This run uses the IHP SG13G2 PDK with a modified .lib file. The gates' delay, capacitance and power values were changed, so the results differ from those of the original IHP SG13G2. The other PDK files (.lef, .gds, wire RC) are unchanged.

### src/rtl/ram_arb_pkg.sv
// Shared types and constants for the two-port RAM arbiter.
// Requester 0 is instruction fetch and requester 1 is load/store.
package ram_arb_pkg;

    typedef enum logic [1:0] {
        IDLE  = 2'd0,
        ISSUE = 2'd1,
        WAIT  = 2'd2,
        RESP  = 2'd3
    } ram_arb_state_t;

    localparam int REQ_IFETCH = 0;
    localparam int REQ_DATA   = 1;
    localparam int NUM_REQ    = 2;

endpackage

### src/rtl/ram_arbiter_if.sv
// Requester-side bundle of the RAM arbiter: the valid/ready request channel,
// the response pulse and the busy flag.
interface ram_arbiter_if #(
    parameter int DATA_WIDTH = 32,
    parameter int ADDR_WIDTH = 32
);
    logic [ram_arb_pkg::NUM_REQ-1:0]                 req_valid;
    logic [ram_arb_pkg::NUM_REQ-1:0]                 req_ready;
    logic [ram_arb_pkg::NUM_REQ-1:0]                 req_write;
    logic [ram_arb_pkg::NUM_REQ-1:0][ADDR_WIDTH-1:0] req_addr;
    logic [ram_arb_pkg::NUM_REQ-1:0][DATA_WIDTH-1:0] req_wdata;
    logic [ram_arb_pkg::NUM_REQ-1:0]                 resp_valid;
    logic [DATA_WIDTH-1:0]                           resp_rdata;
    logic                                            busy;

    modport slave (
        input  req_valid, req_write, req_addr, req_wdata,
        output req_ready, resp_valid, resp_rdata, busy
    );

    modport master (
        output req_valid, req_write, req_addr, req_wdata,
        input  req_ready, resp_valid, resp_rdata, busy
    );
endinterface

### src/rtl/ram_arb_select.sv
// Combinational two-way round-robin grant: a lone requester always wins,
// a tie goes to the requester that was not granted last time.
module ram_arb_select
    import ram_arb_pkg::*;
(
    input  logic [NUM_REQ-1:0] req_valid,
    input  logic               last_grant,
    output logic [NUM_REQ-1:0] grant_oh,
    output logic               grant_idx
);

    always_comb begin
        grant_idx = 1'(REQ_IFETCH);
        grant_oh  = '0;
        case (req_valid)
            2'b01:   grant_idx = 1'(REQ_IFETCH);
            2'b10:   grant_idx = 1'(REQ_DATA);
            2'b11:   grant_idx = ~last_grant;
            default: grant_idx = 1'(REQ_IFETCH);
        endcase
        if (req_valid != '0) begin
            grant_oh = 2'b01 << grant_idx;
        end
    end

endmodule

### src/rtl/ram_arbiter.sv
// Serialises ifetch and load/store accesses onto one single-port RAM:
// one-cycle strobe, wait out the read latency, one-cycle response pulse.
module ram_arbiter
    import ram_arb_pkg::*;
#(
    parameter int DATA_WIDTH   = 32,
    parameter int ADDR_WIDTH   = 32,
    parameter int READ_LATENCY = 1
) (
    input  logic                  clk,
    input  logic                  rst,
    ram_arbiter_if.slave          bus,
    output logic [ADDR_WIDTH-1:0] ram_address,
    output logic [DATA_WIDTH-1:0] ram_data_in,
    output logic                  ram_write,
    output logic                  ram_read,
    input  logic [DATA_WIDTH-1:0] ram_data_out
);

    localparam int CNT_W = (READ_LATENCY > 1) ? $clog2(READ_LATENCY) : 1;

    ram_arb_state_t        state_q, state_d;
    logic                  last_grant_q;
    logic                  grant_q;
    logic                  write_q;
    logic [CNT_W-1:0]      lat_cnt;
    logic [DATA_WIDTH-1:0] rdata_q;
    logic [NUM_REQ-1:0]    grant_oh;
    logic                  grant_idx;
    logic                  hs;

    ram_arb_select u_select (
        .req_valid  (bus.req_valid),
        .last_grant (last_grant_q),
        .grant_oh   (grant_oh),
        .grant_idx  (grant_idx)
    );

    assign hs = (state_q == IDLE) && ((bus.req_valid & grant_oh) != '0);

    always_comb begin
        state_d        = state_q;
        bus.req_ready  = '0;
        bus.resp_valid = '0;
        bus.resp_rdata = rdata_q;
        bus.busy       = 1'b1;
        ram_read       = 1'b0;
        ram_write      = 1'b0;
        case (state_q)
            IDLE: begin
                bus.busy = 1'b0;
                // Reset is IDLE too, so ready is also held off while rst is low.
                if (rst) begin
                    bus.req_ready = grant_oh;
                end
                if (hs) begin
                    state_d = ISSUE;
                end
            end
            ISSUE: begin
                ram_read  = ~write_q;
                ram_write = write_q;
                state_d   = write_q ? RESP : WAIT;
            end
            WAIT: begin
                if (lat_cnt == '0) begin
                    state_d = RESP;
                end
            end
            RESP: begin
                bus.resp_valid = 2'b01 << grant_q;
                state_d        = IDLE;
            end
            default: state_d = IDLE;
        endcase
    end

    always_ff @(posedge clk or negedge rst) begin
        if (!rst) begin
            state_q      <= IDLE;
            last_grant_q <= 1'b1;
            grant_q      <= 1'b0;
            write_q      <= 1'b0;
            lat_cnt      <= '0;
            rdata_q      <= '0;
            ram_address  <= '0;
            ram_data_in  <= '0;
        end else begin
            state_q <= state_d;
            case (state_q)
                IDLE: begin
                    if (hs) begin
                        grant_q      <= grant_idx;
                        last_grant_q <= grant_idx;
                        write_q      <= bus.req_write[grant_idx];
                        ram_address  <= bus.req_addr[grant_idx];
                        ram_data_in  <= bus.req_wdata[grant_idx];
                    end
                end
                ISSUE: begin
                    lat_cnt <= CNT_W'(READ_LATENCY - 1);
                    if (write_q) begin
                        rdata_q <= '0;
                    end
                end
                WAIT: begin
                    // Count 0 is the cycle the RAM presents the read data.
                    if (lat_cnt == '0) begin
                        rdata_q <= ram_data_out;
                    end else begin
                        lat_cnt <= lat_cnt - 1'b1;
                    end
                end
                default: ;
            endcase
        end
    end

endmodule

### src/flat_wrapper.sv
// flat-port wrapper written by rule: the top's interface ports become plain ports
module ram_arbiter_flat import ram_arb_pkg::*;
#(
    parameter int DATA_WIDTH   = 32,
    parameter int ADDR_WIDTH   = 32,
    parameter int READ_LATENCY = 1
)
  (clk, rst, ram_address, ram_data_in, ram_write, ram_read, ram_data_out, bus_req_valid, bus_req_write, bus_req_addr, bus_req_wdata, bus_req_ready, bus_resp_valid, bus_resp_rdata, bus_busy);
  ram_arbiter_if #(.DATA_WIDTH(DATA_WIDTH), .ADDR_WIDTH(ADDR_WIDTH)) bus_i ();
  input  logic clk;
  input  logic rst;
  output logic [ADDR_WIDTH-1:0] ram_address;
  output logic [DATA_WIDTH-1:0] ram_data_in;
  output logic ram_write;
  output logic ram_read;
  input  logic [DATA_WIDTH-1:0] ram_data_out;
  input wire logic [$bits(bus_i.req_valid)-1:0] bus_req_valid;
  input wire logic [$bits(bus_i.req_write)-1:0] bus_req_write;
  input wire logic [$bits(bus_i.req_addr)-1:0] bus_req_addr;
  input wire logic [$bits(bus_i.req_wdata)-1:0] bus_req_wdata;
  output wire logic [$bits(bus_i.req_ready)-1:0] bus_req_ready;
  output wire logic [$bits(bus_i.resp_valid)-1:0] bus_resp_valid;
  output wire logic [$bits(bus_i.resp_rdata)-1:0] bus_resp_rdata;
  output wire logic [$bits(bus_i.busy)-1:0] bus_busy;
  assign bus_i.req_valid = bus_req_valid;
  assign bus_i.req_write = bus_req_write;
  assign bus_i.req_addr = bus_req_addr;
  assign bus_i.req_wdata = bus_req_wdata;
  assign bus_req_ready = bus_i.req_ready;
  assign bus_resp_valid = bus_i.resp_valid;
  assign bus_resp_rdata = bus_i.resp_rdata;
  assign bus_busy = bus_i.busy;
  ram_arbiter #(.DATA_WIDTH(DATA_WIDTH), .ADDR_WIDTH(ADDR_WIDTH), .READ_LATENCY(READ_LATENCY)) u_core (.clk(clk), .rst(rst), .bus(bus_i), .ram_address(ram_address), .ram_data_in(ram_data_in), .ram_write(ram_write), .ram_read(ram_read), .ram_data_out(ram_data_out));
endmodule
### config.mk
export PLATFORM = ihp-sg13g2
export DESIGN_NAME = ram_arbiter_flat
export DESIGN_NICKNAME = d
export VERILOG_FILES = /design/src/rtl/ram_arb_pkg.sv /design/src/rtl/ram_arbiter_if.sv /design/src/rtl/ram_arb_select.sv /design/src/rtl/ram_arbiter.sv /design/src/flat_wrapper.sv
export SDC_FILE = /design/constraint.sdc
export NUM_CORES = 1
export LEC_CHECK = 0
export BUFFER_PORTS_ARGS = -buffer_cell sg13g2_buf_4
export CORE_UTILIZATION = 49
export DETAILED_ROUTE_END_ITERATION = 12
export LIB_FILES = /design/modified/sg13g2_stdcell_typ_1p20V_25C.lib
export PLACE_DENSITY_LB_ADDON = 0.05
export SYNTH_ARGS = -nofsm -noshare
export SYNTH_HDL_FRONTEND = slang
export SYNTH_SLANG_ARGS = --single-unit
### constraint.sdc
create_clock -name clk -period 1.5 [get_ports clk]
set_input_delay 0.075 -clock clk [delete_from_list [all_inputs] [get_ports clk]]
set_output_delay 0.075 -clock clk [all_outputs]
set_load 0.005 [all_outputs]
### ihp-sg13g2_excerpts/config.mk
# Some lines of ihp-sg13g2/config.mk
# The design's config.mk overrides what is set with ?=.
export DONT_USE_CELLS += \
sg13g2_lgcp_1 \
sg13g2_sighold \
sg13g2_slgcp_1 \
sg13g2_dfrbp_2
export MIN_ROUTING_LAYER    ?= Metal2
export MAX_ROUTING_LAYER    ?= Metal5
### ihp-sg13g2_excerpts/tech.lef
# Some lines of ihp-sg13g2/lef/sg13g2_tech.lef
LAYER Metal2
  TYPE ROUTING ;
  DIRECTION VERTICAL ;
  PITCH 0.48 ;
  WIDTH 0.20 ;
END Metal2
LAYER Metal3
  TYPE ROUTING ;
  DIRECTION HORIZONTAL ;
  PITCH 0.42 ;
  WIDTH 0.20 ;
END Metal3
LAYER Metal4
  TYPE ROUTING ;
  DIRECTION VERTICAL ;
  PITCH 0.48 ;
  WIDTH 0.20 ;
END Metal4
LAYER Metal5
  TYPE ROUTING ;
  DIRECTION HORIZONTAL ;
  PITCH 0.42 ;
  WIDTH 0.20 ;
END Metal5
# Some lines of ihp-sg13g2/lef/sg13g2_stdcell.lef
SITE CoreSite
  CLASS CORE ;
  SIZE 0.48 BY 3.78 ;
END CoreSite
### ihp-sg13g2_excerpts/setRC.tcl
# Some lines of ihp-sg13g2/setRC.tcl
# kohm/um and pF/um, for estimates until the routed wires are extracted.
set_layer_rc -layer Metal2 -resistance 2.53519E-03 -capacitance 1.69121E-04
set_layer_rc -layer Metal3 -resistance 1.54329E-03 -capacitance 1.82832E-04
set_layer_rc -layer Metal4 -resistance 6.31424E-04 -capacitance 1.66454E-04
set_layer_rc -layer Metal5 -resistance 6.84051E-04 -capacitance 8.57431E-05
set_wire_rc -signal -resistance 2.07259E-03 -capacitance 1.73072E-04
set_wire_rc -clock -resistance 2.48603E-03 -capacitance 1.44812E-04
### ihp-sg13g2_excerpts/modified/cells.lib
/* Modified .lib (not the original IHP SG13G2 values) */
/* Excerpt of the modified library that the flow read. It holds, for a selection of cell families,
   the type with the most total area after synthesis (run 1). Some cells of the worst setup path
   after synthesis (run 1) are included. Some of that path's arcs have their delay table, with only
   the index points near the path's slews and loads. Further tables are examples, with their first
   few index points only. Everything else is left out. */
/* /design/modified/sg13g2_stdcell_typ_1p20V_25C.lib (modified) */
library (sg13g2_stdcell_typ_1p20V_25C) {
  delay_model : table_lookup;
  capacitive_load_unit (1,pf);
  leakage_power_unit : "1pW";
  time_unit : "1ns";
  voltage_unit : "1V";
  nom_voltage : 1.2;
  power_lut_template (POWER_7x7ds1) {
    variable_1 : input_transition_time;
    variable_2 : total_output_net_capacitance;
  }
  lu_table_template (TIMING_DELAY_7x7ds1) {
    variable_1 : input_net_transition;
    variable_2 : total_output_net_capacitance;
  }
  power_lut_template (passive_POWER_7x1ds1) {
    variable_1 : input_transition_time;
  }
  cell (sg13g2_and3_1) {
    area : 12.7008;
    cell_leakage_power : 212.66;
    pin (X) {
      direction : "output";
      function : "(A*B*C)";
      timing () {
        related_pin : "A";
        timing_sense : positive_unate;
        timing_type : combinational;
        cell_rise (TIMING_DELAY_7x7ds1) {
          index_1 ("0.0186, 0.0966");
          index_2 ("0.001, 0.0234");
          values ( \
            "0.0899004, 0.165508", \
            "0.1217, 0.197818" \
          );
        }
      }
    }
    pin (A) {
      direction : "input";
      capacitance : 0.00278929;
      rise_capacitance : 0.00278146;
      fall_capacitance : 0.00279711;
    }
    pin (B) {
      direction : "input";
      capacitance : 0.00276585;
      rise_capacitance : 0.00281218;
      fall_capacitance : 0.00271952;
    }
    pin (C) {
      direction : "input";
      capacitance : 0.00277473;
      rise_capacitance : 0.00283427;
      fall_capacitance : 0.00271519;
    }
  }
  cell (sg13g2_buf_16) {
    area : 45.36;
    pin (X) {
      direction : "output";
      function : "A";
      timing () {
        related_pin : "A";
        timing_sense : positive_unate;
        timing_type : combinational;
        cell_fall (TIMING_DELAY_7x7ds1) {
          index_1 ("0.0186, 0.0966");
          index_2 ("0.001, 0.3744, 0.624");
          values ( \
            "0.0978405, 0.200818, 0.256234", \
            "0.155243, 0.260226, 0.315506" \
          );
        }
      }
    }
    pin (A) {
      direction : "input";
      capacitance : 0.0184139;
      rise_capacitance : 0.0187227;
      fall_capacitance : 0.0181051;
    }
  }
  cell (sg13g2_buf_8) {
    area : 23.5872;
    cell_leakage_power : 692.69;
    pin (X) {
      direction : "output";
      function : "A";
    }
    pin (A) {
      direction : "input";
      capacitance : 0.00925104;
      rise_capacitance : 0.00940556;
      fall_capacitance : 0.00909654;
    }
  }
  cell (sg13g2_dfrbpq_1) {
    area : 48.9888;
    cell_leakage_power : 459.464;
    pin (Q) {
      direction : "output";
      function : "IQ";
      timing () {
        related_pin : "CLK";
        timing_sense : non_unate;
        timing_type : rising_edge;
        cell_fall (TIMING_DELAY_7x7ds1) {
          index_1 ("0.0186, 0.0966");
          index_2 ("0.001, 0.0234");
          values ( \
            "0.163542, 0.221665", \
            "0.203408, 0.261664" \
          );
        }
      }
    }
    pin (CLK) {
      direction : "input";
      capacitance : 0.00304665;
      rise_capacitance : 0.00326629;
      fall_capacitance : 0.0027904;
      internal_power () {
        rise_power (passive_POWER_7x1ds1) {
          index_1 ("0.0186, 0.0966, 0.174");
          values ( \
            "0.00905838, 0.00874161, 0.00876326" \
          );
        }
      }
    }
    pin (D) {
      direction : "input";
      capacitance : 0.00156158;
      rise_capacitance : 0.00155048;
      fall_capacitance : 0.00157269;
    }
    pin (RESET_B) {
      direction : "input";
      capacitance : 0.00559533;
      rise_capacitance : 0.00560625;
      fall_capacitance : 0.00558622;
    }
    ff (IQ,IQN) {
      clear : "RESET_B'";
      clocked_on : "CLK";
      next_state : "D";
    }
  }
  cell (sg13g2_inv_1) {
    area : 5.4432;
    cell_leakage_power : 109.626;
    pin (Y) {
      direction : "output";
      function : "!(A)";
    }
    pin (A) {
      direction : "input";
      capacitance : 0.00229396;
      rise_capacitance : 0.00233536;
      fall_capacitance : 0.00225257;
    }
  }
  cell (sg13g2_inv_8) {
    area : 18.144;
    pin (Y) {
      direction : "output";
      function : "!(A)";
      timing () {
        related_pin : "A";
        timing_sense : negative_unate;
        timing_type : combinational;
        cell_fall (TIMING_DELAY_7x7ds1) {
          index_1 ("0.0186, 0.0966");
          index_2 ("0.001, 0.1872");
          values ( \
            "0.0213557, 0.0969013", \
            "0.0416536, 0.157967" \
          );
        }
      }
    }
    pin (A) {
      direction : "input";
      capacitance : 0.0179606;
      rise_capacitance : 0.0182817;
      fall_capacitance : 0.0176394;
    }
  }
  cell (sg13g2_nand3_1) {
    area : 9.072;
    pin (Y) {
      direction : "output";
      function : "!(A*B*C)";
      timing () {
        related_pin : "B";
        timing_sense : negative_unate;
        timing_type : combinational;
        cell_fall (TIMING_DELAY_7x7ds1) {
          index_1 ("0.0186, 0.0966");
          index_2 ("0.001, 0.0234");
          values ( \
            "0.0570468, 0.201848", \
            "0.084852, 0.23868" \
          );
        }
      }
    }
    pin (A) {
      direction : "input";
      capacitance : 0.00279338;
      rise_capacitance : 0.00282827;
      fall_capacitance : 0.00275849;
    }
    pin (B) {
      direction : "input";
      capacitance : 0.00291921;
      rise_capacitance : 0.00302146;
      fall_capacitance : 0.00281695;
    }
    pin (C) {
      direction : "input";
      capacitance : 0.00288979;
      rise_capacitance : 0.00300724;
      fall_capacitance : 0.00277235;
    }
  }
  cell (sg13g2_nand4_1) {
    area : 10.8864;
    cell_leakage_power : 81.4989;
    pin (Y) {
      direction : "output";
      function : "!(A*B*C*D)";
      internal_power () {
        related_pin : "D";
        rise_power (POWER_7x7ds1) {
          index_1 ("0.0186, 0.0966, 0.174");
          index_2 ("0.001, 0.0234");
          values ( \
            "0.00305907, 0.00300993", \
            "0.00279406, 0.00290089", \
            "0.00282372, 0.00282794" \
          );
        }
      }
    }
    pin (A) {
      direction : "input";
      capacitance : 0.0027849;
      rise_capacitance : 0.0028154;
      fall_capacitance : 0.00275439;
    }
    pin (B) {
      direction : "input";
      capacitance : 0.00292003;
      rise_capacitance : 0.00301377;
      fall_capacitance : 0.00282628;
    }
    pin (C) {
      direction : "input";
      capacitance : 0.0029382;
      rise_capacitance : 0.00304427;
      fall_capacitance : 0.00283213;
    }
    pin (D) {
      direction : "input";
      capacitance : 0.00290936;
      rise_capacitance : 0.00302763;
      fall_capacitance : 0.0027911;
    }
  }
  cell (sg13g2_nor2_1) {
    area : 7.2576;
    cell_leakage_power : 134.336;
    pin (Y) {
      direction : "output";
      function : "!(A+B)";
    }
    pin (A) {
      direction : "input";
      capacitance : 0.00258458;
      rise_capacitance : 0.00256035;
      fall_capacitance : 0.0026088;
    }
    pin (B) {
      direction : "input";
      capacitance : 0.0024812;
      rise_capacitance : 0.00254385;
      fall_capacitance : 0.00241854;
    }
  }
  cell (sg13g2_nor2_2) {
    area : 10.8864;
    pin (Y) {
      direction : "output";
      function : "!(A+B)";
      timing () {
        related_pin : "A";
        timing_sense : negative_unate;
        timing_type : combinational;
        cell_rise (TIMING_DELAY_7x7ds1) {
          index_1 ("0.0186, 0.0966");
          index_2 ("0.001, 0.0234");
          values ( \
            "0.0476675, 0.128506", \
            "0.075901, 0.165647" \
          );
        }
      }
    }
    pin (A) {
      direction : "input";
      capacitance : 0.00493282;
      rise_capacitance : 0.00489396;
      fall_capacitance : 0.00497168;
    }
    pin (B) {
      direction : "input";
      capacitance : 0.00476367;
      rise_capacitance : 0.00488845;
      fall_capacitance : 0.00463888;
    }
  }
  cell (sg13g2_o21ai_1) {
    area : 9.072;
    cell_leakage_power : 125.374;
    pin (Y) {
      direction : "output";
      function : "!((A1+A2)*B1)";
      timing () {
        related_pin : "A1";
        timing_sense : negative_unate;
        timing_type : combinational;
        cell_rise (TIMING_DELAY_7x7ds1) {
          index_1 ("0.0186, 0.0966");
          index_2 ("0.001, 0.0234");
          values ( \
            "0.0655047, 0.219154", \
            "0.0934413, 0.250911" \
          );
        }
      }
      internal_power () {
        related_pin : "B1";
        rise_power (POWER_7x7ds1) {
          index_1 ("0.0186, 0.0966");
          index_2 ("0.001, 0.0234, 0.039");
          values ( \
            "0.00179519, 0.00233957, 0.00233149", \
            "0.00163261, 0.00208938, 0.00213069" \
          );
        }
      }
    }
    pin (A1) {
      direction : "input";
      capacitance : 0.00269724;
      rise_capacitance : 0.00277134;
      fall_capacitance : 0.00262314;
    }
    pin (A2) {
      direction : "input";
      capacitance : 0.00267248;
      rise_capacitance : 0.00282203;
      fall_capacitance : 0.00252293;
    }
    pin (B1) {
      direction : "input";
      capacitance : 0.0025677;
      rise_capacitance : 0.0026397;
      fall_capacitance : 0.00249571;
    }
  }
}
# results with the modified .lib
# The excerpt's cells in the synthesized netlist (run 1)
[synth_cells_by_type]
columns = ["lib_cell", "count", "total_area_um2"]
rows = [
  ["dfrbpq_1", 101, 4947.9],
  ["nand4_1", 130, 1415.2],
  ["o21ai_1", 100, 907.2],
  ["nand3_1", 98, 889.1],
  ["buf_8", 26, 613.3],
  ["inv_1", 34, 185.1],
  ["buf_16", 2, 90.7],
  ["and3_1", 2, 25.4],
  ["nor2_1", 3, 21.8],
  ["nor2_2", 2, 21.8],
  ["inv_8", 1, 18.1],
  ["types not in the excerpt (10)", 55, 491.7],
  ["all cells", 554, 9627.2],
]

# Worst setup path after synthesis (run 1), arc by arc
# OpenSTA, ideal clock, no wires.
[synth_launch]
path_kind = "reg-to-reg"
launch_clk_at_ns = 0.0000
[synth_arcs]
columns = ["lib_cell", "pins", "edges", "input_transition_ns", "fanout", "load_cap_pF", "arc_delay_ns"]
rows = [
  ["dfrbpq_1", "CLK -> Q", "rise -> fall", 0.0000, 7, 0.0202, 0.2039],
  ["nor2_2", "A -> Y", "fall -> rise", 0.0738, 1, 0.0094, 0.1003],
  ["buf_8", "A -> X", "rise -> rise", 0.0793, 7, 0.0514, 0.1631],
  ["inv_8", "A -> Y", "rise -> fall", 0.0637, 5, 0.0292, 0.0481],
  ["buf_16", "A -> X", "fall -> fall", 0.0333, 10, 0.0392, 0.1192],
  ["buf_8", "A -> X", "fall -> fall", 0.0368, 10, 0.0262, 0.1250],
  ["o21ai_1", "A1 -> Y", "fall -> rise", 0.0403, 1, 0.0030, 0.0872],
  ["nand3_1", "B -> Y", "rise -> fall", 0.0684, 1, 0.0016, 0.0786],
]
[synth_path_end]
t_arrival_ns = 0.9255
required_ns = 1.3641
slack_ns = 0.4386

# results with the modified .lib
==> flow_summary.ini, run 1 <==
[pwr]
p_leak_nw = 336
power_mw = 13.9
p_sw_frac = 0.295
switching_power_mw = 4.11
combPwrFrac = 0.428
ir_drop_mv = 12.7
power.share.clock = 0.213
p_per_area_nw_per_um2 = 797
p_int_mw = 9.84
seqPwrFrac = 0.359

[yosys]
synth_cells = 554
syn-mean-instance-area_um2 = 17.4
synthXorXnorAreaFrac = 0
syn_nets = 720
synth_cell_types = 21
synth_ff_type = dfrbpq_1
synth_warnings = 1
synth-simple-area-share = 0.257
synth_comb_area_leader = simple AND/OR/NAND/NOR gates
synthMuxAreaShare = 0
syn-cell-area_um2 = 9630
synth_seq_cells = 101
ys_seq_area_frac = 0.514
synth_compound_area_frac = 0.0942

[route]
drt-metal2-wl_um = 20000
wl_metal4_um = 4700
first_pass_iters = 5
drt_wl_total_um = 39900
via_per_inst = 6.80
drtIter0Drc = 995
drc = 0
dr_wl_metal3_um = 15100
ant_nets = 0
dr_total_vias = 7388
wl_per_cell_um = 36.7

[die]
fp.dieH_um = 175
die_w_um = 175
design.die.area_um2 = 30700
tap_cells = 0
core_area_um2 = 19000
rows = 36
io_pins = 269
start_util = 0.506

[sta]
worst_pin_slew_ns = 0.411
slew_headroom = 0.836
fmax_mhz = 622
hold_viol = 0
post-route-period-util = 1.07
setup_ws_ns = -0.108
setup_viol = 14
report.final.slew_viol_count = 0
skew_ns = 0.0142
period_needed_ns = 1.61
hold_ws_ns = 0.0532
drv_fanout = 1
rsz0062_at_grt = true

[cts]
clkTransAtPathRegs_ns = 0.06
cts_sinks = 101
cts_buffers = 17
cts_tree = built
insertion_delay_ns = 0.52
root_buffer = buf_8
ctsLongestPathBuffers = 2
htree_levels = 4

[setup_path]
endpoint_kind = register
required_ns = 1.87
critPathKind = reg -> reg
r2r_cells = 7
path_max_fanout = 8
cp-start-kind = register
cp.arrival_ns = 1.98

[final_layout]
drive_gt1_frac = 0.339
nNetsFinal = 1244
num_antenna_cells = 0
area_delta_synth_final_pct = 81.8
nFillCells = 417

[grt]
grt_pass1_vias = 7171
grtUsageTotal = 0.166
antenna_found_initial = 0
grt_overflow_total = 0
grt_max_degree = 17
grt_pass1_wl_um = 56400

[placement]
gp_congestion = 0.588
dp_hpwl_um = 22500
portBuffers = 268

[outcome]
violations = fanout limit, setup timing
outcome = finished with violations

[job]
maxCapViolations = 0

[hold_path]
hold_class = in -> async
[cells by family (layout without fill, tap and decap cells)]
kind of cell	after synthesis	after routing
buffers and inverters	107	640
flip-flops	101	101
AND/OR/NAND/NOR	246	246
AO/OA/AOI/OAI	100	100
[synthesized netlist by cell type, types with 2 or more instances]
cell / count / share of area
o21ai_1: 100 / 0.094
buf_4: 2 / 0.0030
buf_2: 29 / 0.027
inv_1: 34 / 0.019
buf_1: 13 / 0.0098
nor2_1: 3 / 0.0023
nand4_1: 130 / 0.15
nand2b_1: 3 / 0.0028
nand2_1: 3 / 0.0023
buf_8: 26 / 0.064
nor2_2: 2 / 0.0023
buf_16: 2 / 0.0094
and3_1: 2 / 0.0026
dfrbpq_1: 101 / 0.51
nand3_1: 98 / 0.092
[final timing paths]
kind	end	slack (ns)	from
max	u_core.ram_data_in[4]$_DFFE_PN0P_	-0.11	u_core.state_q[1]$_DFFE_PN0P_
min	u_core.bus.resp_rdata[30]$_DFFE_PN0P_	0.05	rst
max reg2reg	u_core.ram_data_in[4]$_DFFE_PN0P_	-0.11	u_core.state_q[1]$_DFFE_PN0P_
min reg2reg	u_core.bus.resp_rdata[21]$_DFFE_PN0P_	0.32	u_core.bus.resp_rdata[21]$_DFFE_PN0P_
max in group asynchronous	u_core.ram_data_in[16]$_DFFE_PN0P_	0.24	rst
min in group clk	u_core.ram_data_in[20]$_DFFE_PN0P_	0.10	bus_req_valid[1]
[metal layers]
metal,global-route usage,share of wire,vias up
Metal5,0,0.00098,-
Metal4,0.0236,0.12,6
Metal3,0.219,0.38,628
Metal2,0.451,0.50,3547
Metal1,-,-,3207
[power groups by stage]
stage	Clock [mW]	Combinational, mW	Sequential (mW)
2_1_floorplan	0	2.44	4.82
3_3_place_gp	0	4.63	4.92
3_5_place_dp	0	4.75	4.94
4_1_cts	2.94	5.24	4.91
5_1_grt	3.08	6.33	5.08
6_report	2.97	5.97	5.01
[layout by cell type (no fill, tap or decap)]
cell type / Yosys / routed
nor2_2: 2 / 5
nand4_1: 130 / 130
nand2b_2: 1 / 1
buf_16: 2 / 16
buf_8: 26 / 24
and3_1: 2 / 2
nand3_1: 98 / 98
nand3b_1: 1 / 1
and2_2: 0 / 1
buf_1: 13 / 84
inv_1: 34 / 33
nor3_1: 1 / 1
inv_8: 1 / 2
buf_2: 29 / 45
dlygate4sd3_1: 0 / 164
nand2b_1: 3 / 3
buf_4: 2 / 272
dfrbpq_1: 101 / 99
nand2_1: 3 / 3
o21ai_1: 100 / 100
nand2_2: 1 / 1
dfrbpq_2: 0 / 2
[area by class of cell]
type                            instances  area [um2]  area share
Timing Repair Buffer                  577        8090       0.462
Inverter                               35         216      0.0123
Clock buffer                           28         849      0.0485
Multi-Input combinational cell        346        3400       0.194
Sequential cell                       101        4950       0.283
[critical path, stage by stage (launching register included)]
cell	delay [ns]
dfrbpq_2	0.22
nor2_2	0.11
buf_2	0.22
buf_8	0.18
buf_2	0.23
buf_8	0.20
nand4_1	0.20
nand3_1	0.12
[state kept, by name, summed over array words and instances (netlist names)]
register / cells
u_core.write_q: 1
u_core.ram_data_in: 32
u_core.ram_address: 32
u_core.state_q: 2
u_core.last_grant_q: 1
u_core.grant_q: 1
u_core.bus.resp_rdata: 32
[per-stage QoR]
step / util / instance area (um2) / std cells / setup WS (ns) / setup TNS, ns
finish: 0.921 / 17500 / 1087 / -0.108 / -0.622
global route: 0.921 / 17500 / 1087 / -0.177 / -2.37
CTS: 0.910 / 17300 / 1084 / -0.0583 / -0.104
detailed placement: 0.717 / 13600 / 886 / 0.0363 / 0
global placement: 0.717 / 13600 / 886 / 0.142 / 0
floorplan: - / 9630 / 554 / 0.439 / 0
[what timing repair did]
item	4_1_cts	5_1_grt
setup buffers	7	4
resized for setup	17	43
endpoints found under the setup margin	4	77
cloned	0	0
pin swaps	1	5
endpoints found under the hold margin	98	0
hold buffers	164	0
No activity file was read; power rests on OpenSTA's default activity.
==> run 2: changes to the inputs <==
--- a/config.mk
+++ b/config.mk
@@ -5,8 +5,9 @@
 export SDC_FILE = /design/constraint.sdc
 export NUM_CORES = 1
 export LEC_CHECK = 0
+export ABC_AREA = 1
 export BUFFER_PORTS_ARGS = -buffer_cell sg13g2_buf_4
-export CORE_UTILIZATION = 49
+export CORE_UTILIZATION = 48
 export DETAILED_ROUTE_END_ITERATION = 12
 export LIB_FILES = /design/modified/sg13g2_stdcell_typ_1p20V_25C.lib
 export PLACE_DENSITY_LB_ADDON = 0.05
==> constraint.sdc (replaced) <==
create_clock -name clk -period 1.5 [get_ports clk]
set_input_delay 0.15 -clock clk [delete_from_list [all_inputs] [get_ports clk]]
set_output_delay 0.15 -clock clk [all_outputs]
set_load 0.005 [all_outputs]
# results with the modified .lib
==> flow_summary.ini, run 2 <==
[outcome]
outcome = finished with violations
violations = fanout limit, setup timing

[yosys]
synth_cells = 540
synth_warnings = 1
synth_seq_cells = 101
syn-cell-area_um2 = 8940
yosysTopAreaCell = dfrbpq_1
syn_nets = 706
syn-mean-instance-area_um2 = 16.6
synth_cell_types = 17
ys_seq_area_frac = 0.553
synth_ff_type = dfrbpq_1
post-synth-top-count-cell = nand3_1
synth_common_cells = nand3_1, nand2_1, dfrbpq_1
synthDominantCellAreaShare = 0.553
synth_area_leaders = dfrbpq_1, nand3_1, nand2_1, nand4_1, o21ai_1

[die]
design.die.area_um2 = 29400
start_util = 0.498
die_w_um = 171
tap_cells = 0
core_area_um2 = 18000
rows = 35
fp.dieH_um = 171
io_pins = 269

[sta]
post-route-period-util = 1.15
worst_pin_slew_ns = 0.440
skew_ns = 0.00950
tns_ns = -5.06
drv_fanout = 1
hold_viol = 0
period_needed_ns = 1.73
setup_viol = 65
fmax_mhz = 579
report.final.slew_viol_count = 0
rsz0062_at_grt = true
setup_ws_ns = -0.227
slew_headroom = 0.825

[pwr]
ir_drop_mv = 26.7
p_per_area_nw_per_um2 = 752
p_leak_nw = 306

[route]
ant_nets = 0
drtIter0Drc = 647
via_per_inst = 6.45
first_pass_iters = 5
dr_total_vias = 6827
drt_wl_total_um = 37300
wl_per_cell_um = 35.2
drc = 0

[cts]
root_buffer = buf_4
insertion_delay_ns = 0.58
cts_sinks = 101
htree_levels = 4
clkTransAtPathRegs_ns = 0.07
cts_tree = built
ctsLongestPathBuffers = 2
cts_buffers = 17

[placement]
dp_hpwl_um = 21200
postPlaceCellArea_um2 = 13000
gp_congestion = 0.620
portBuffers = 268

[grt]
grt_max_degree = 17
grt_pass1_wl_um = 50900
antenna_found_initial = 0
grtUsageTotal = 0.158
grt_overflow_total = 0
grt_pass1_vias = 6549

[setup_path]
required_ns = 1.35
r2r_cells = 9
path_max_fanout = 3
critPathKind = reg -> out
cp.arrival_ns = 1.58
endpoint_kind = primary output
cp-start-kind = register

[final_layout]
drive_gt1_frac = 0.333
final_cell_mix = buf_4, dlygate4sd3_1, nand3_1, nand2_1, dfrbpq_1
area_delta_synth_final_pct = 84.3
mostFrequentLayoutCell = buf_4
num_antenna_cells = 0
nNetsFinal = 1216
design_area_um2 = 16500

[hold_path]
min_delay_path_depth = 4
hold_class = in -> reg

[job]
maxCapViolations = 0
## run 2: cell types whose count changed after synthesis, sizes merged, moves of 6 or more
| cell | previous run | this run |
|---|---|---|
| nand2 | 4 | 106 |
| nand4 | 130 | 65 |
| o21ai | 100 | 35 |
| nand3 | 98 | 132 |
| buf | 72 | 52 |
| inv | 35 | 41 |
## run 2: logic make-up after synthesis
family          after synthesis  share of synthesized area
simple gates                311                      0.308
flops                       101                      0.553
buf+inv                      93                      0.103
compound gates               35                     0.0355
## run 2: stage by stage
| step | cells | util | total power [mW] | setup WS, ns | hold slack, ns |
|---|---|---|---|---|---|
| 2_1_floorplan | 540 | - | 6.90 | 0.411 | 0.253 |
| 3_3_place_gp | 852 | 0.721 | 9.27 | 0.198 | 0.295 |
| 3_5_place_dp | 852 | 0.721 | 9.42 | 0.0813 | 0.300 |
| 4_1_cts | 1057 | 0.908 | 11.7 | -0.149 | 0.0107 |
| 5_1_grt | 1059 | 0.917 | 12.9 | -0.326 | 0.0287 |
| 6_report | 1059 | 0.917 | 12.4 | -0.227 | 0.0557 |
## run 2: worst max-delay path, cell delays in order, from the launching register on
cell	delay, ns
dfrbpq_2	0.23
inv_4	0.06
nand2_2	0.08
nor2_2	0.13
buf_8	0.17
nand2_2	0.05
nor2_2	0.11
buf_8	0.16
## run 2: power breakdown
group | switching [mW] | total (mW) | internal [mW]
Combinational | 2.44 | 5.52 | 3.08
Clock | 0.748 | 1.87 | 1.12
Sequential | 0.580 | 5.01 | 4.43
## run 2: routing by layer
layer | part of all wire | vias up | track usage | wire length, um
Metal5 | 0.00021 | - | 0 | 8
Metal4 | 0.12 | 4 | 0.0316 | 4450
Metal3 | 0.38 | 547 | 0.207 | 14000
Metal2 | 0.50 | 3302 | 0.419 | 18800
Metal1 | - | 2974 | - | -
## run 2: repair_timing
action                                  4_1_cts  5_1_grt
setup buffers                                12        2
gates cloned                                  0        0
pin swaps                                     7        5
hold endpoints to repair                    101        1
endpoints found under the setup margin        3       63
hold buffers                                165        2
resized for setup                            14       22
## run 2: layout make-up
cell class,instances,area [um2]
Sequential cell,101,4950
Inverter,41,243
Fill cell,428,1490
Clock buffer,28,492
Multi-Input combinational cell,346,3100
Timing Repair Buffer,543,7690
## run 2: final timing paths
kind | start | end | slack [ns]
setup / recovery | u_core.state_q[0]$_DFFE_PN0P_ | bus_req_ready[0] | -0.23
hold / removal | bus_req_valid[1] | u_core.write_q$_DFFE_PN0P_ | 0.06
setup reg to reg | u_core.state_q[0]$_DFFE_PN0P_ | u_core.ram_data_in[17]$_DFFE_PN0P_ | -0.17
hold reg to reg | u_core.bus.resp_rdata[19]$_DFFE_PN0P_ | u_core.bus.resp_rdata[19]$_DFFE_PN0P_ | 0.32
max in group asynchronous | rst | u_core.ram_data_in[23]$_DFFE_PN0P_ | 0.25
min in group asynchronous | rst | u_core.ram_address[27]$_DFFE_PN0P_ | 0.14
==> run 3: changes to the inputs <==
==> constraint.sdc (replaced) <==
create_clock -name clk -period 1.5 [get_ports clk]
set_input_delay 0.15 -clock clk [delete_from_list [all_inputs] [get_ports clk]]
set_output_delay 0.15 -clock clk [all_outputs]
set_load 0.02 [all_outputs]
# results with the modified .lib
==> flow_summary.ini, run 3 (synthesized netlist as in run 2, its figures left out) <==
[hold_path]
whs_endpoint = u_core.ram_address[26]$_DFFE_PN0P_
min_from = bus_req_valid[1]
min_delay_path_depth = 4
hold_class = in -> reg

[die]
fp.dieH_um = 171
core_area_um2 = 18000
io_pins = 269
die_w_um = 171
design.die.area_um2 = 29400
start_util = 0.498
rows = 35
tap_cells = 0

[cts]
cts_sinks = 101
cts_buffers = 17
cts_tree = built
ctsLongestPathBuffers = 2
clkTransAtPathRegs_ns = 0.07
htree_levels = 4
root_buffer = buf_4
insertion_delay_ns = 0.59

[setup_path]
rr_endpoint = u_core.ram_address[17]$_DFFE_PN0P_
r2r_cells = 9
endpoint_kind = register
path_cells = inv_4 > nand2_2 > nor2_2 > buf_1 > inv_4 > buf_1 > buf_1 > nand2_1 > nand3_1
required_ns = 1.95
cpPeakStageDelay_ns = 0.26
r2r-start = u_core.state_q[1]$_DFFE_PN0P_
worst-path-buf-inv = 5
path_max_fanout = 7
slowest_stage = buf_1
cp-start-kind = register
rrSetupSlack_ns = -0.25
path_delay_family = buffers and inverters
cp.arrival_ns = 2.19
crit_path_frequent_cell = buf_1
critPathKind = reg -> reg

[pwr]
power_mw = 13.2
power.share.clock = 0.144
p_sw_frac = 0.342
switching_power_mw = 4.51
combPwrFrac = 0.476
seqPwrFrac = 0.381
p_int_mw = 8.70
p_leak_nw = 307
ir_drop_mv = 13.7
p_per_area_nw_per_um2 = 800

[sta]
post-route-period-util = 1.16
worst_pin_slew_ns = 0.432
slew_headroom = 0.828
setup_ws_ns = -0.245
report.final.slew_viol_count = 0
setup_viol = 56
fmax_mhz = 573
rsz0062_at_grt = true
tns_ns = -4.78
drv_fanout = 1
hold_viol = 0
skew_ns = 0.00715
hold_ws_ns = 0.0486
period_needed_ns = 1.75

[final_layout]
utilization = 0.919
drive_gt1_frac = 0.333
fin_cells = 1064
mostFrequentLayoutCell = buf_4
num_antenna_cells = 0
final_cell_mix = buf_4, dlygate4sd3_1, nand3_1, nand2_1, dfrbpq_1
nNetsFinal = 1221
area_delta_synth_final_pct = 84.7

[job]
maxCapViolations = 0

[grt]
antenna_found_initial = 0
grtUsageTotal = 0.169
grt_overflow_total = 0
grt_pass1_vias = 6721
grt_pass1_wl_um = 54100
grt_max_degree = 17

[route]
dr_total_vias = 7005
drc = 0
via_per_inst = 6.58
ant_nets = 0
wl_per_cell_um = 35.6
drtIter0Drc = 843
drt_wl_total_um = 37900
first_pass_iters = 5

[placement]
dp_hpwl_um = 21300
gp_congestion = 0.604
placed_cells = 857
portBuffers = 268

[outcome]
outcome = finished with violations
violations = fanout limit, setup timing
run 3: changes by cell type in the layout (fill, tap and decap cells not counted), moves of 3 or more:
cell	previous run	this run
dlygate4sd3_1	167	164
buf_2	36	31
buf_1	69	77
buf_4	267	273
run 3: layout make-up:
| type | instances | area [um2] |
|---|---|---|
| timing repair buffer | 548 | 7720 |
| sequential | 101 | 4950 |
| multi-input combinational | 346 | 3100 |
| fill | 410 | 1460 |
| clock buffer | 28 | 492 |
| inverter | 41 | 243 |
run 3: power by group through the flow:
stage / combinational, mW / clock (mW) / sequential, mW
after global routing: 6.66 / 2.01 / 5.09
after floorplan: 2.09 / 0 / 5.48
after CTS: 5.68 / 1.88 / 4.92
after global placement: 5.09 / 0 / 4.94
after detailed placement: 5.22 / 0 / 4.97
final: 6.28 / 1.90 / 5.03
run 3: worst max-delay path by stage:
stage                                  start                            endpoint  cells after the start  slack (ns)
6_report       u_core.state_q[1]$_DFFE_PN0P_  u_core.ram_address[17]$_DFFE_PN0P_                      9       -0.25
5_1_grt        u_core.state_q[0]$_DFFE_PN0P_  u_core.ram_address[17]$_DFFE_PN0P_                      9       -0.38
4_1_cts        u_core.state_q[0]$_DFFE_PN0P_                    bus_req_ready[0]                      7       -0.16
3_5_place_dp                bus_req_valid[1]  u_core.ram_address[22]$_DFFE_PN0P_                      8        0.04
3_3_place_gp   u_core.state_q[0]$_DFFE_PN0P_   u_core.ram_address[4]$_DFFE_PN0P_                      5        0.17
2_1_floorplan  u_core.state_q[0]$_DFFE_PN0P_   u_core.ram_data_in[0]$_DFFE_PN0P_                      9        0.35
run 3: what timing repair did:
item                                    4_1_cts  5_1_grt
setup buffers                                11        6
resized for setup                            14       27
endpoints found under the setup margin        3       95
hold buffers                                165        0
endpoints found under the hold margin        99        0
pin swaps                                     4        4
run 3: per-stage QoR:
step	setup WS [ns]	cell area, um2
after floorplan	0.347	8940
after global placement	0.175	13000
after detailed placement	0.0358	13000
after CTS	-0.156	16400
after global routing	-0.378	16500
final	-0.245	16500
run 3: worst reg2reg max path: stages (launching register included):
cell	delay, ns
dfrbpq_2	0.23
inv_4	0.04
nand2_2	0.07
nor2_2	0.11
buf_1	0.26
inv_4	0.13
buf_1	0.26
buf_1	0.26
nand2_1	0.09
nand3_1	0.15
run 3: layer usage:
metal | track usage | vias up | wire [um]
Metal1 | - | 2987 | -
Metal2 | 0.462 | 3384 | 19000
Metal3 | 0.219 | 616 | 14100
Metal4 | 0.0268 | 18 | 4720
Metal5 | 0 | - | 82
